**src/rtl/fifo.sv**
```systemverilog
// fifo: single-clock first-word-fall-through FIFO with full/empty flags
module fifo #(
  parameter int FIFO_LENGTH = 4,
  parameter int DATA_WIDTH  = 8
) (
  input  logic                  i_clk,
  input  logic                  i_rst,
  input  logic                  i_push,
  input  logic                  i_pop,
  input  logic [DATA_WIDTH-1:0] i_data,
  output logic [DATA_WIDTH-1:0] o_data,
  output logic                  o_full,
  output logic                  o_empty
);
  localparam int AW = $clog2(FIFO_LENGTH);
  localparam int CW = $clog2(FIFO_LENGTH + 1);
  logic [DATA_WIDTH-1:0] r_mem [FIFO_LENGTH];
  logic [AW-1:0] r_wr, r_rd;
  logic [CW-1:0] r_cnt;
  logic w_push, w_pop;
  assign w_pop   = i_pop & ~o_empty;
  assign w_push  = i_push & (~o_full | w_pop);
  assign o_empty = r_cnt == '0;
  assign o_full  = r_cnt == CW'(FIFO_LENGTH);
  assign o_data  = r_mem[r_rd];
  always_ff @(posedge i_clk) begin
    if (i_rst) begin
      r_wr  <= '0;
      r_rd  <= '0;
      r_cnt <= '0;
    end else begin
      if (w_push) r_wr <= r_wr == AW'(FIFO_LENGTH - 1) ? '0 : r_wr + 1'b1;
      if (w_pop) r_rd <= r_rd == AW'(FIFO_LENGTH - 1) ? '0 : r_rd + 1'b1;
      r_cnt <= w_push & ~w_pop ? r_cnt + 1'b1 : ~w_push & w_pop ? r_cnt - 1'b1 : r_cnt;
    end
  end
  always_ff @(posedge i_clk)
    if (w_push) r_mem[r_wr] <= i_data;
endmodule

```
**config.mk**
```make
export PLATFORM = asap7
export DESIGN_NAME = fifo
export DESIGN_NICKNAME = d
export VERILOG_FILES = /design/src/rtl/fifo.sv
export SDC_FILE = /design/constraint.sdc
export NUM_CORES = 1
export LEC_CHECK = 0
export BUFFER_PORTS_ARGS = -buffer_cell BUFx3_ASAP7_75t_R
export CORE_AREA = 1 1 9.2 8.6
export CORNER = TC
export DETAILED_ROUTE_END_ITERATION = 12
export DIE_AREA = 0 0 10.2 9.6
export PLACE_DENSITY = 0.65
export RECOVER_POWER = 25
export SETUP_SLACK_MARGIN = 20.0
export SYNTH_ARGS = -nofsm -noshare
export SYNTH_HDL_FRONTEND = slang
export SYNTH_SLANG_ARGS = --single-unit
```
**constraint.sdc**
```tcl
# times in ps, capacitances in fF
create_clock -name i_clk -period 567 [get_ports i_clk]
set_input_delay 56.7 -clock i_clk [delete_from_list [all_inputs] [get_ports i_clk]]
set_output_delay 56.7 -clock i_clk [all_outputs]
set_load 3 [all_outputs]
```
## Word level (Yosys, flattened, before mapping)

Memories as Yosys holds them, arrays and structs flattened. A register that Yosys moved wholly into a read port is not among the register bits.
Index checks and enable logic that the tools add are counted.

| word-level totals | value |
|---|---|
| bits of input ports | 12 |
| RAM bits | 32 |
| word-level logic and storage cells | 30 |
| memories | 1 |
| output and inout bits | 10 |
| register bits | 7 |

Memory list:

| name | depth | bits a word | read ports | clocked after memory_dff | wr ports | line | source |
|---|---|---|---|---|---|---|---|
| r_mem | 4 | 8 | 1 | 1 | 1 | 17 | `logic [DATA_WIDTH-1:0] r_mem [FIFO_LENGTH];` |

| operators by class | value |
|---|---|
| reductions and logical operators | 2 |
| bitwise operators | 9 |
| equal/unequal tests | 3 |
| add/sub/neg operators | 4 |
| muxes and demuxes | 8 |

Operators with widths:

| kind | count |
|---|---|
| 2-to-1 mux 2 bit | 4 |
| 2-to-1 mux 3 bit | 2 |
| adder 2 x 1 -> 2 bit (second input constant) | 2 |
| AND 1 bit | 4 |
| == test 2 bit (second input constant) | 2 |
| inverter 1 bit | 4 |
| adder 3 x 1 -> 3 bit (second input constant) | 1 |
| == test 3 bit (second input constant) | 1 |
| zero test 3 bit | 1 |
| subtractor 3 x 1 -> 3 bit (second input constant) | 1 |
| 2-to-1 mux 1 bit | 2 |
| nonzero test 2 bit | 1 |
| OR 1 bit | 1 |

## Longest topological paths before layout

Gate-level depths: netlist of run 1.

| logic depth | value |
|---|---|
| depth in word-level cells | 9 |
| depth in mapped cells | 5 |
| depth with buffers taken out | 4 |

## Worst setup path before layout of run 1

No wires, ideal clock.

| timing | value |
|---|---|
| kind | reg2out |
| start point | register with a tool-made name |
| end point | output o_data[1] |
| required time | 510.3 ps |
| arrival time | 185.9 ps |
| path buffers | 1 |
| cell stages (with the launch flop) | 5 |
| path slack | 324.4 ps |
| cell sequence | DFFHQNx1 -> BUFx2 -> NAND2x1 -> OA211x2 -> AO21x1 |

RTL lines:

| item | line | source |
|---|---|---|
| end, declared | 11 | `output logic [DATA_WIDTH-1:0] o_data,` |

==> results_dict.tcl, run 1 <==
set metrics [dict create \
    rsz0062_at_grt "no" \
    ys.warnings.count 1 \
    crit_path_max_fanout 9 \
    startpoint_type "flip-flop" \
    finalHoldViolCount 0 \
    setup_viol 0 \
    layout.cells.non_filler 304 \
    p_leak_nw 26.83 \
    grt_pass1_vias 1864 \
    fin_hold_ws_ps 8.230 \
    clockBufferDepth 2 \
    min_from "i_rst" \
    finalCriticalPeriod_ps 338.2 \
    vdd_drop_max_mv 1.345 \
    cp.arrival_ps 281 \
    drive_above_1_share 0.3000 \
    ys_types 26 \
    setup_tns_ps 0 \
    die_h_microns 9.600 \
    final_antenna_net_count 0 \
    hp-class "in2reg" \
    cts.sinks 41 \
    vias 2016 \
    r2r_start "r_cnt[0]$_SDFFE_PP0P_" \
    clk_pin_slew_ps 35 \
    rr_endpoint "r_mem[2][1]$_DFFE_PP_" \
    syn_inst 235 \
    synth_area_leaders "DFFHQNx1 (41%), AND3x1 (8.1%), AO21x1 (7.8%), AO21x2 (5.6%), INVx1 (4.7%)" \
    hold_buffers 0 \
    clkLatencyLatePin_ps 53 \
    reg2reg_depth 5 \
    maxSlewViolCount 0 \
    cp_slowest_cell "DFFHQNx1" \
    root_buffer "BUFx2" \
    crit_type "reg2out" \
    cts_buffers 5 \
    gp_congestion 0.5251 \
    row_count 27 \
    yosys.area.top_type "DFFHQNx1" \
    layout_common_cells "DFFHQNx1 (41), INVx1 (32), AND3x1 (27)" \
    synth.net_count 247 \
    drc_errors 0 \
    clock_skew_ps 4.772 \
    whs_endpoint "r_wr[1]$_SDFFE_PP0P_" \
    tightest_slew_ps 178.9 \
    dr.pass1.iters 4 \
    yosysSeqAreaShare 0.4116 \
    slew_headroom 0.4408 \
    fin_crit_sh 0.5964 \
    syn_avg_cell_area_sq_um 0.1236 \
    drt_first_iter_violations 30 \
    slowest_delay_ps 87 \
    hold_depth 2 \
    powerDensity_nw_per_um2 7421 \
    ctsHtreeMaxLevel 2 \
    path_cells "INVx1 -> OA211x2 -> AO21x1 -> BUFx3" \
    drv_cap 0 \
    end_kind "output pin" \
    grt_util_all_layers 0.07103 \
    core_sq_um 59.44 \
    final_nets 263 \
    grt_max_degree 33 \
    avgViaCountPerCell 6.632 \
    r2r_slack_ps 237 \
    synth.top_cell.area_share 0.4116 \
    grt_pass1_wl_microns 856 \
    syn-cell-area_sq_um 29.04 \
    cts_tree "done" \
    grt.overflow.total 0 \
    dpl.hpwl_microns 370.8 \
    cts_resized 0 \
    postCtsSetupRepairBufs 0 \
    die_area_sq_um 97.92 \
    num_io_pins 22 \
    initial_utilization 0.4886 \
    io_buffers 21 \
    status "finished clean" \
    n_antenna_cell 0 \
    syn_to_final_growth_pct 9.941 \
    critPathRequiredTime_ps 510 \
    fmax_ghz 2.957 \
    dpl.cell_count 298 \
    drt_wl_total_microns 516 \
    synth-seq-cells 41 \
    fp.dieW_microns 10.20 \
    final_common_cell "DFFHQNx1" \
    wl_per_cell_microns 1.697 \
]
-- metrics by stage --
stage	total power, mW	instance area (sq um)	util	setup WS (ps)
floorplan	0.1861	29.04	-	324.4
global placement	0.1985	31.43	0.5288	252.6
detailed placement	0.1989	31.43	0.5288	249.6
CTS	0.2386	32.00	0.5384	228.4
global route	0.2450	31.93	0.5372	217.1
finish	0.2370	31.93	0.5372	228.8
-- routing by layer --
layer / track usage / wire, microns
M2: 0.1759 / 223
M3: 0.1271 / 229
M4: 0.02179 / 45
M5: 0.02312 / 17
M6: 0 / 0
M7: 0 / 0
-- kinds of logic after synthesis --
kind of cell | count (synthesis) | share of synthesized area
xor+xnor | 3 | 0.01657
buf+inv | 48 | 0.09488
compound gates | 71 | 0.2480
flops | 41 | 0.4116
simple gates | 72 | 0.2289
-- state kept, by name (all words and copies together), names as in the netlist, named ones only --
| signal | flops |
|---|---|
| r_mem | 32 |
| r_cnt | 3 |
| r_rd | 2 |
| r_wr | 2 |
-- critical path: cells and delay by family (launching register included) --
| family | cells | cell delay (ps) |
|---|---|---|
| flops | 1 | 87 |
| buf+inv | 2 | 63 |
| compound gates | 2 | 76 |
-- cells in the mapped netlist (all sizes together) --
| cell | count |
|---|---|
| AO21 | 42 |
| DFFHQN | 41 |
| INV | 34 |
| AND3 | 27 |
| BUF | 14 |
| NAND2 | 12 |
| OR3 | 12 |
| NOR2 | 10 |
| OA211 | 10 |
| AOI21 | 9 |
| OA21 | 8 |
| AND2 | 4 |
| AND4 | 3 |
| OR4 | 3 |
| XOR2 | 3 |
| OA33 | 1 |
| OAI21 | 1 |
| OR5 | 1 |
-- power breakdown --
| part | switching (mW) | internal, mW |
|---|---|---|
| sequential | 0.0120 | 0.118 |
| combinational | 0.0281 | 0.0369 |
| clock | 0.0259 | 0.0165 |
-- cell type report --
class                           count  area (sq um)
Fill cell                         359         27.51
Multi-Input combinational cell    146         14.27
Sequential cell                    41         11.96
Timing Repair Buffer               23         2.012
Tap cell                           54         1.575
Inverter                           34         1.545
Clock buffer                        6        0.5686
-- worst max path at each step --
stage / end / from / slack (ps) / cells after the start
2_1_floorplan: o_data[1] / flip-flop / 324 / 4
3_3_place_gp: r_wr[0]$_SDFFE_PP0P_ / r_cnt[1]$_SDFFE_PP0P_ / 253 / 5
3_5_place_dp: r_wr[0]$_SDFFE_PP0P_ / r_cnt[1]$_SDFFE_PP0P_ / 250 / 5
4_1_cts: o_data[3] / flip-flop / 228 / 4
5_1_grt: o_data[3] / flip-flop / 217 / 4
6_report: o_data[3] / flip-flop / 229 / 4
No activity file was read; power rests on OpenSTA's default activity.
==> run 2, diff against run 1 <==
Settings changed: PLACE_DENSITY 0.65 to 0.68.
Clock period 567 ps to 282 ps, I/O delays scaled along.
==> results_dict.tcl, run 2 (synthesis results as in run 1) <==
set metrics [dict create \
    drive_above_1_share 0.3496 \
    dpl.hpwl_microns 370.5 \
    layout.cells.non_filler 320 \
    slowest_delay_ps 60 \
    final_nets 277 \
    avgViaCountPerCell 6.175 \
    wl_m2_microns 195 \
    grt_max_degree 33 \
    finalCriticalPeriod_ps 271.9 \
    clock_skew_ps 4.455 \
    layout_common_cells "DFFHQNx1 (41), INVx1 (31), AND3x1 (27)" \
    die_h_microns 9.600 \
    largest_reg_flops 32 \
    crit_path_max_fanout 32 \
    dr.pass1.iters 3 \
    num_io_pins 22 \
    p_leak_nw 29.76 \
    fmax_ghz 3.678 \
    final_common_cell "DFFHQNx1" \
    postCtsSetupRepairBufs 0 \
    routed-wl-m3_microns 256 \
    clockBufferDepth 2 \
    tightest_slew_ps 78.97 \
    finalHoldViolCount 0 \
    vdd_drop_max_mv 3.282 \
    rsz0062_at_grt "yes" \
    cp_slowest_cell "DFFHQNx1" \
    grt_pass1_wl_microns 831 \
    largest-register "r_mem" \
    drt_wl_total_microns 501 \
    final_antenna_net_count 0 \
    slew_headroom 0.7532 \
    gp_congestion 0.5361 \
    crit_type "reg2out" \
    die_area_sq_um 97.92 \
    syn_to_final_growth_pct 16.47 \
    final_util 0.5690 \
    drc_errors 0 \
    drv_cap 0 \
    end_kind "output pin" \
    path_cells "BUFx10 -> NAND2x1 -> OA211x2 -> AO21x1 -> BUFx3" \
    cp.arrival_ps 244 \
    core_sq_um 59.44 \
    n_antenna_cell 0 \
    startpoint_type "flip-flop" \
    maxSlewViolCount 0 \
    drt_first_iter_violations 60 \
    grt.overflow.total 0 \
    dpl.cell_count 302 \
    status "finished clean" \
    grt_pass1_vias 1853 \
    vias 1976 \
    io_buffers 21 \
    powerDensity_nw_per_um2 15840 \
    clk_pin_slew_ps 38 \
    top_regs "r_mem x32, r_cnt x3" \
    r2r_slack_ps 42 \
    setup_viol 0 \
    ctsHtreeMaxLevel 2 \
    initial_utilization 0.4886 \
    fin_crit_sh 0.9642 \
    row_count 27 \
    grt_util_all_layers 0.06839 \
    clkLatencyLatePin_ps 54 \
    wl_per_cell_microns 1.566 \
    critPathRequiredTime_ps 254 \
    cts.sinks 41 \
    fp.dieW_microns 10.20 \
    hp-class "in2reg" \
    cts_tree "done" \
    root_buffer "BUFx2" \
    route.m4.wl_microns 35 \
    cts_buffers 5 \
]
-- run 2: cell types whose count changed in the layout (fill, tap and decap cells not counted), sizes merged --
cell	change
BUF	+16
-- run 2: stage by stage --
stage	setup TNS (ps)	power [mW]	hold WS, ps	instance area, sq um	worst slack (ps)
after global placement	0	0.4009	43.03	31.90	48.44
after CTS	0	0.5379	7.492	33.90	8.392
final	0	0.5359	9.311	33.83	10.08
after global routing	-0.08643	0.5521	5.833	33.83	-0.08643
after detailed placement	0	0.4016	43.53	31.90	45.27
after floorplan	0	0.3741	22.91	29.04	51.15
-- run 2: layout make-up --
type	instances	area, sq um
multi-input combinational	146	14.27
fill	344	25.62
timing repair buffer	37	3.251
inverter	34	1.560
clock buffer	8	1.210
sequential	41	11.96
tap	54	1.575
-- run 2: where the power goes --
part	internal (mW)	total, mW	switching, mW
Sequential	0.236	0.259	0.0225
Combinational	0.0773	0.136	0.0586
Clock	0.0827	0.141	0.0583
-- run 2: worst max-delay path: cells and delay by family, from the launching register on --
kind | cells | cell delay [ps]
flip-flops | 1 | 60
buffers and inverters | 2 | 57
AND/OR/NAND/NOR | 1 | 11
AO/OA/AOI/OAI | 2 | 59
-- run 2: repair_timing --
action	CTS	global route
endpoints found under the setup margin	8	8
pin swaps	0	0
resized for setup	1	0
hold endpoints to repair	10	0
hold buffers	10	0
-- run 2: path summary, 6_finish.rpt --
check                              from  cells after the start                     to
setup / recovery              flip-flop                      5              o_data[0]
hold / removal                    i_rst                      4  r_cnt[0]$_SDFFE_PP0P_
setup reg to reg  r_cnt[1]$_SDFFE_PP0P_                      5  r_mem[1][1]$_DFFE_PP_
hold reg to reg   r_mem[0][2]$_DFFE_PP_                      2  r_mem[0][2]$_DFFE_PP_
-- run 2: metal layers --
metal,track usage,vias up,part of all wire
M2,0.1404,1043,0.39
M6,0,0,0
M1,-,854,-
M5,0.02179,0,0.026
M7,0,-,0
M3,0.1456,66,0.51
M4,0.02392,13,0.070
==> run 3, diff against run 2 <==
--- a/config.mk
+++ b/config.mk
@@ -8,4 +8,6 @@
 export BUFFER_PORTS_ARGS = -buffer_cell BUFx3_ASAP7_75t_R
+export CAP_MARGIN = 20
 export CORE_AREA = 1 1 9.2 8.6
 export CORNER = TC
+export CTS_CLUSTER_DIAMETER = 50
 export DETAILED_ROUTE_END_ITERATION = 12
--- a/constraint.sdc
+++ b/constraint.sdc
@@ -4,2 +4,2 @@
 set_output_delay 28.2 -clock i_clk [all_outputs]
-set_load 3 [all_outputs]
+set_load 10 [all_outputs]
==> results_dict.tcl, run 3 (synthesis results as in run 1) <==
set metrics [dict create \
    final_nets 277 \
    r2r_start "r_cnt[1]$_SDFFE_PP0P_" \
    setup_ws_ps 1.871 \
    cp_slowest_cell "DFFHQNx1" \
    fin_area_sq_um 34.29 \
    largest_reg_flops 32 \
    crit_path_max_fanout 32 \
    wl_per_cell_microns 1.572 \
    grt_pass1_wl_microns 833 \
    p_sw_frac 0.2875 \
    core_sq_um 59.44 \
    clock_skew_ps 4.409 \
    reg2reg_depth 5 \
    final_common_cell "DFFHQNx1" \
    vias 1983 \
    cts_buffers 5 \
    grt.overflow.total 0 \
    drt_wl_total_microns 503 \
    clk_pin_slew_ps 39 \
    clkLatencyLatePin_ps 54 \
    min_from "i_rst" \
    root_buffer "BUFx2" \
    crit_buf_inv 2 \
    crit_type "reg2out" \
    power.internal_mw 0.4041 \
    startpoint_type "flip-flop" \
    power_frac_seq 0.456 \
    n_antenna_cell 0 \
    cp.arrival_ps 252 \
    fmax_ghz 3.570 \
    r2r_slack_ps 41 \
    maxSlewViolCount 0 \
    n_fill_cell 338 \
    final_util 0.5769 \
    dpl.hpwl_microns 370.5 \
    num_io_pins 22 \
    dr.pass1.iters 3 \
    die_area_sq_um 97.92 \
    tightest_slew_ps 78.90 \
    drc_errors 0 \
    multiInputGateArea_sq_um 14.27 \
    clkPwrFrac 0.249 \
    fin_crit_sh 0.9934 \
    vdd_drop_max_mv 3.309 \
    clockBufferDepth 2 \
    cp_top_family "compound AO/OA/AOI/OAI gates" \
    finalHoldViolCount 0 \
    cts.sinks 41 \
    gp_congestion 0.5361 \
    row_count 27 \
    drive_above_1_share 0.3496 \
    layout_common_cells "DFFHQNx1 (41), INVx1 (31), AND3x1 (27)" \
    rsz0062_at_grt "yes" \
    worst-path-stages 5 \
    grt_pass1_vias 1853 \
    postCtsSetupRepairBufs 0 \
    final_antenna_net_count 0 \
    syn_to_final_growth_pct 18.07 \
    ctsHtreeMaxLevel 2 \
    p_leak_nw 30.64 \
    end_kind "output pin" \
    critPathRequiredTime_ps 254 \
    grt_util_all_layers 0.06854 \
    die_h_microns 9.600 \
    drt_first_iter_violations 62 \
    place_ws_ps 45.27 \
    status "finished clean" \
    slew_headroom 0.7534 \
    finalCriticalPeriod_ps 280.1 \
    top_regs "r_mem x32, r_cnt x3" \
    hold_depth 4 \
    seq_area_sq_um 11.96 \
    path_cells "BUFx10 -> NAND2x1 -> OA211x2 -> AO21x1 -> BUFx6f" \
    cts_tree "done" \
    io_buffers 21 \
    comb_power_share 0.295 \
    fp.dieW_microns 10.20 \
    initial_utilization 0.4886 \
    grt_max_degree 33 \
    whs_endpoint "r_cnt[0]$_SDFFE_PP0P_" \
    switchingPower_mw 0.1631 \
    rr_endpoint "r_mem[1][1]$_DFFE_PP_" \
    largest-register "r_mem" \
    powerDensity_nw_per_um2 16540 \
    setup_viol 0 \
    avgViaCountPerCell 6.197 \
    drv_cap 0 \
    slowest_delay_ps 60 \
    hp-class "in2reg" \
    placed_area_sq_um 31.90 \
]
## run 3: power groups by stage
stage               Clock [mW]  Combinational, mW  Sequential, mW
global placement             0              0.156           0.267
finish                   0.141              0.167           0.259
CTS                      0.142              0.168           0.259
detailed placement           0              0.156           0.267
global route             0.148              0.175           0.261
floorplan                    0              0.130           0.266
## run 3: timing repair
item                       CTS  global route
hold buffers                10             0
setup endpoints to repair    8             8
hold endpoints to repair    10             0
gates resized for setup     17             0
cloned                       0             0
## run 3: final cells by class
class | instances | share of cell area
Timing Repair Buffer | 37 | 0.1084
Inverter | 34 | 0.04549
Multi-Input combinational cell | 146 | 0.4162
Clock buffer | 8 | 0.03529
Tap cell | 54 | 0.04592
Sequential cell | 41 | 0.3486
## run 3: metal layers
metal,track usage,vias up,part of all wire,wire (microns)
M6,0,0,0,0
M1,-,854,-,-
M2,0.1408,1047,0.39,195
M7,0,-,0,0
M4,0.02392,13,0.070,35
M3,0.1469,69,0.52,261
M5,0.02045,0,0.020,10
## run 3: how the worst max path moves through the flow
stage	from	endpoint
after floorplan	r_cnt[1]$_SDFFE_PP0P_	flip-flop
after global placement	r_cnt[1]$_SDFFE_PP0P_	r_mem[1][4]$_DFFE_PP_
after detailed placement	r_cnt[1]$_SDFFE_PP0P_	r_mem[1][0]$_DFFE_PP_
after CTS	flip-flop	o_data[0]
after global routing	flip-flop	o_data[6]
final	flip-flop	o_data[6]
## run 3: worst min-delay path, cell delays in order
cell,delay [ps]
BUFx2,13
BUFx3,17
OA33x2,19
INVx1,6
## run 3: stage by stage
step / hold WS (ps) / power, mW / TNS [ps] / cells
final: 9.154 / 0.5673 / 0 / 320
after floorplan: 22.91 / 0.3965 / 0 / 235
after detailed placement: 43.53 / 0.4236 / 0 / 302
after CTS: 7.492 / 0.5689 / 0 / 320
after global placement: 43.03 / 0.4229 / 0 / 302
after global routing: 5.833 / 0.5833 / -39.70 / 320
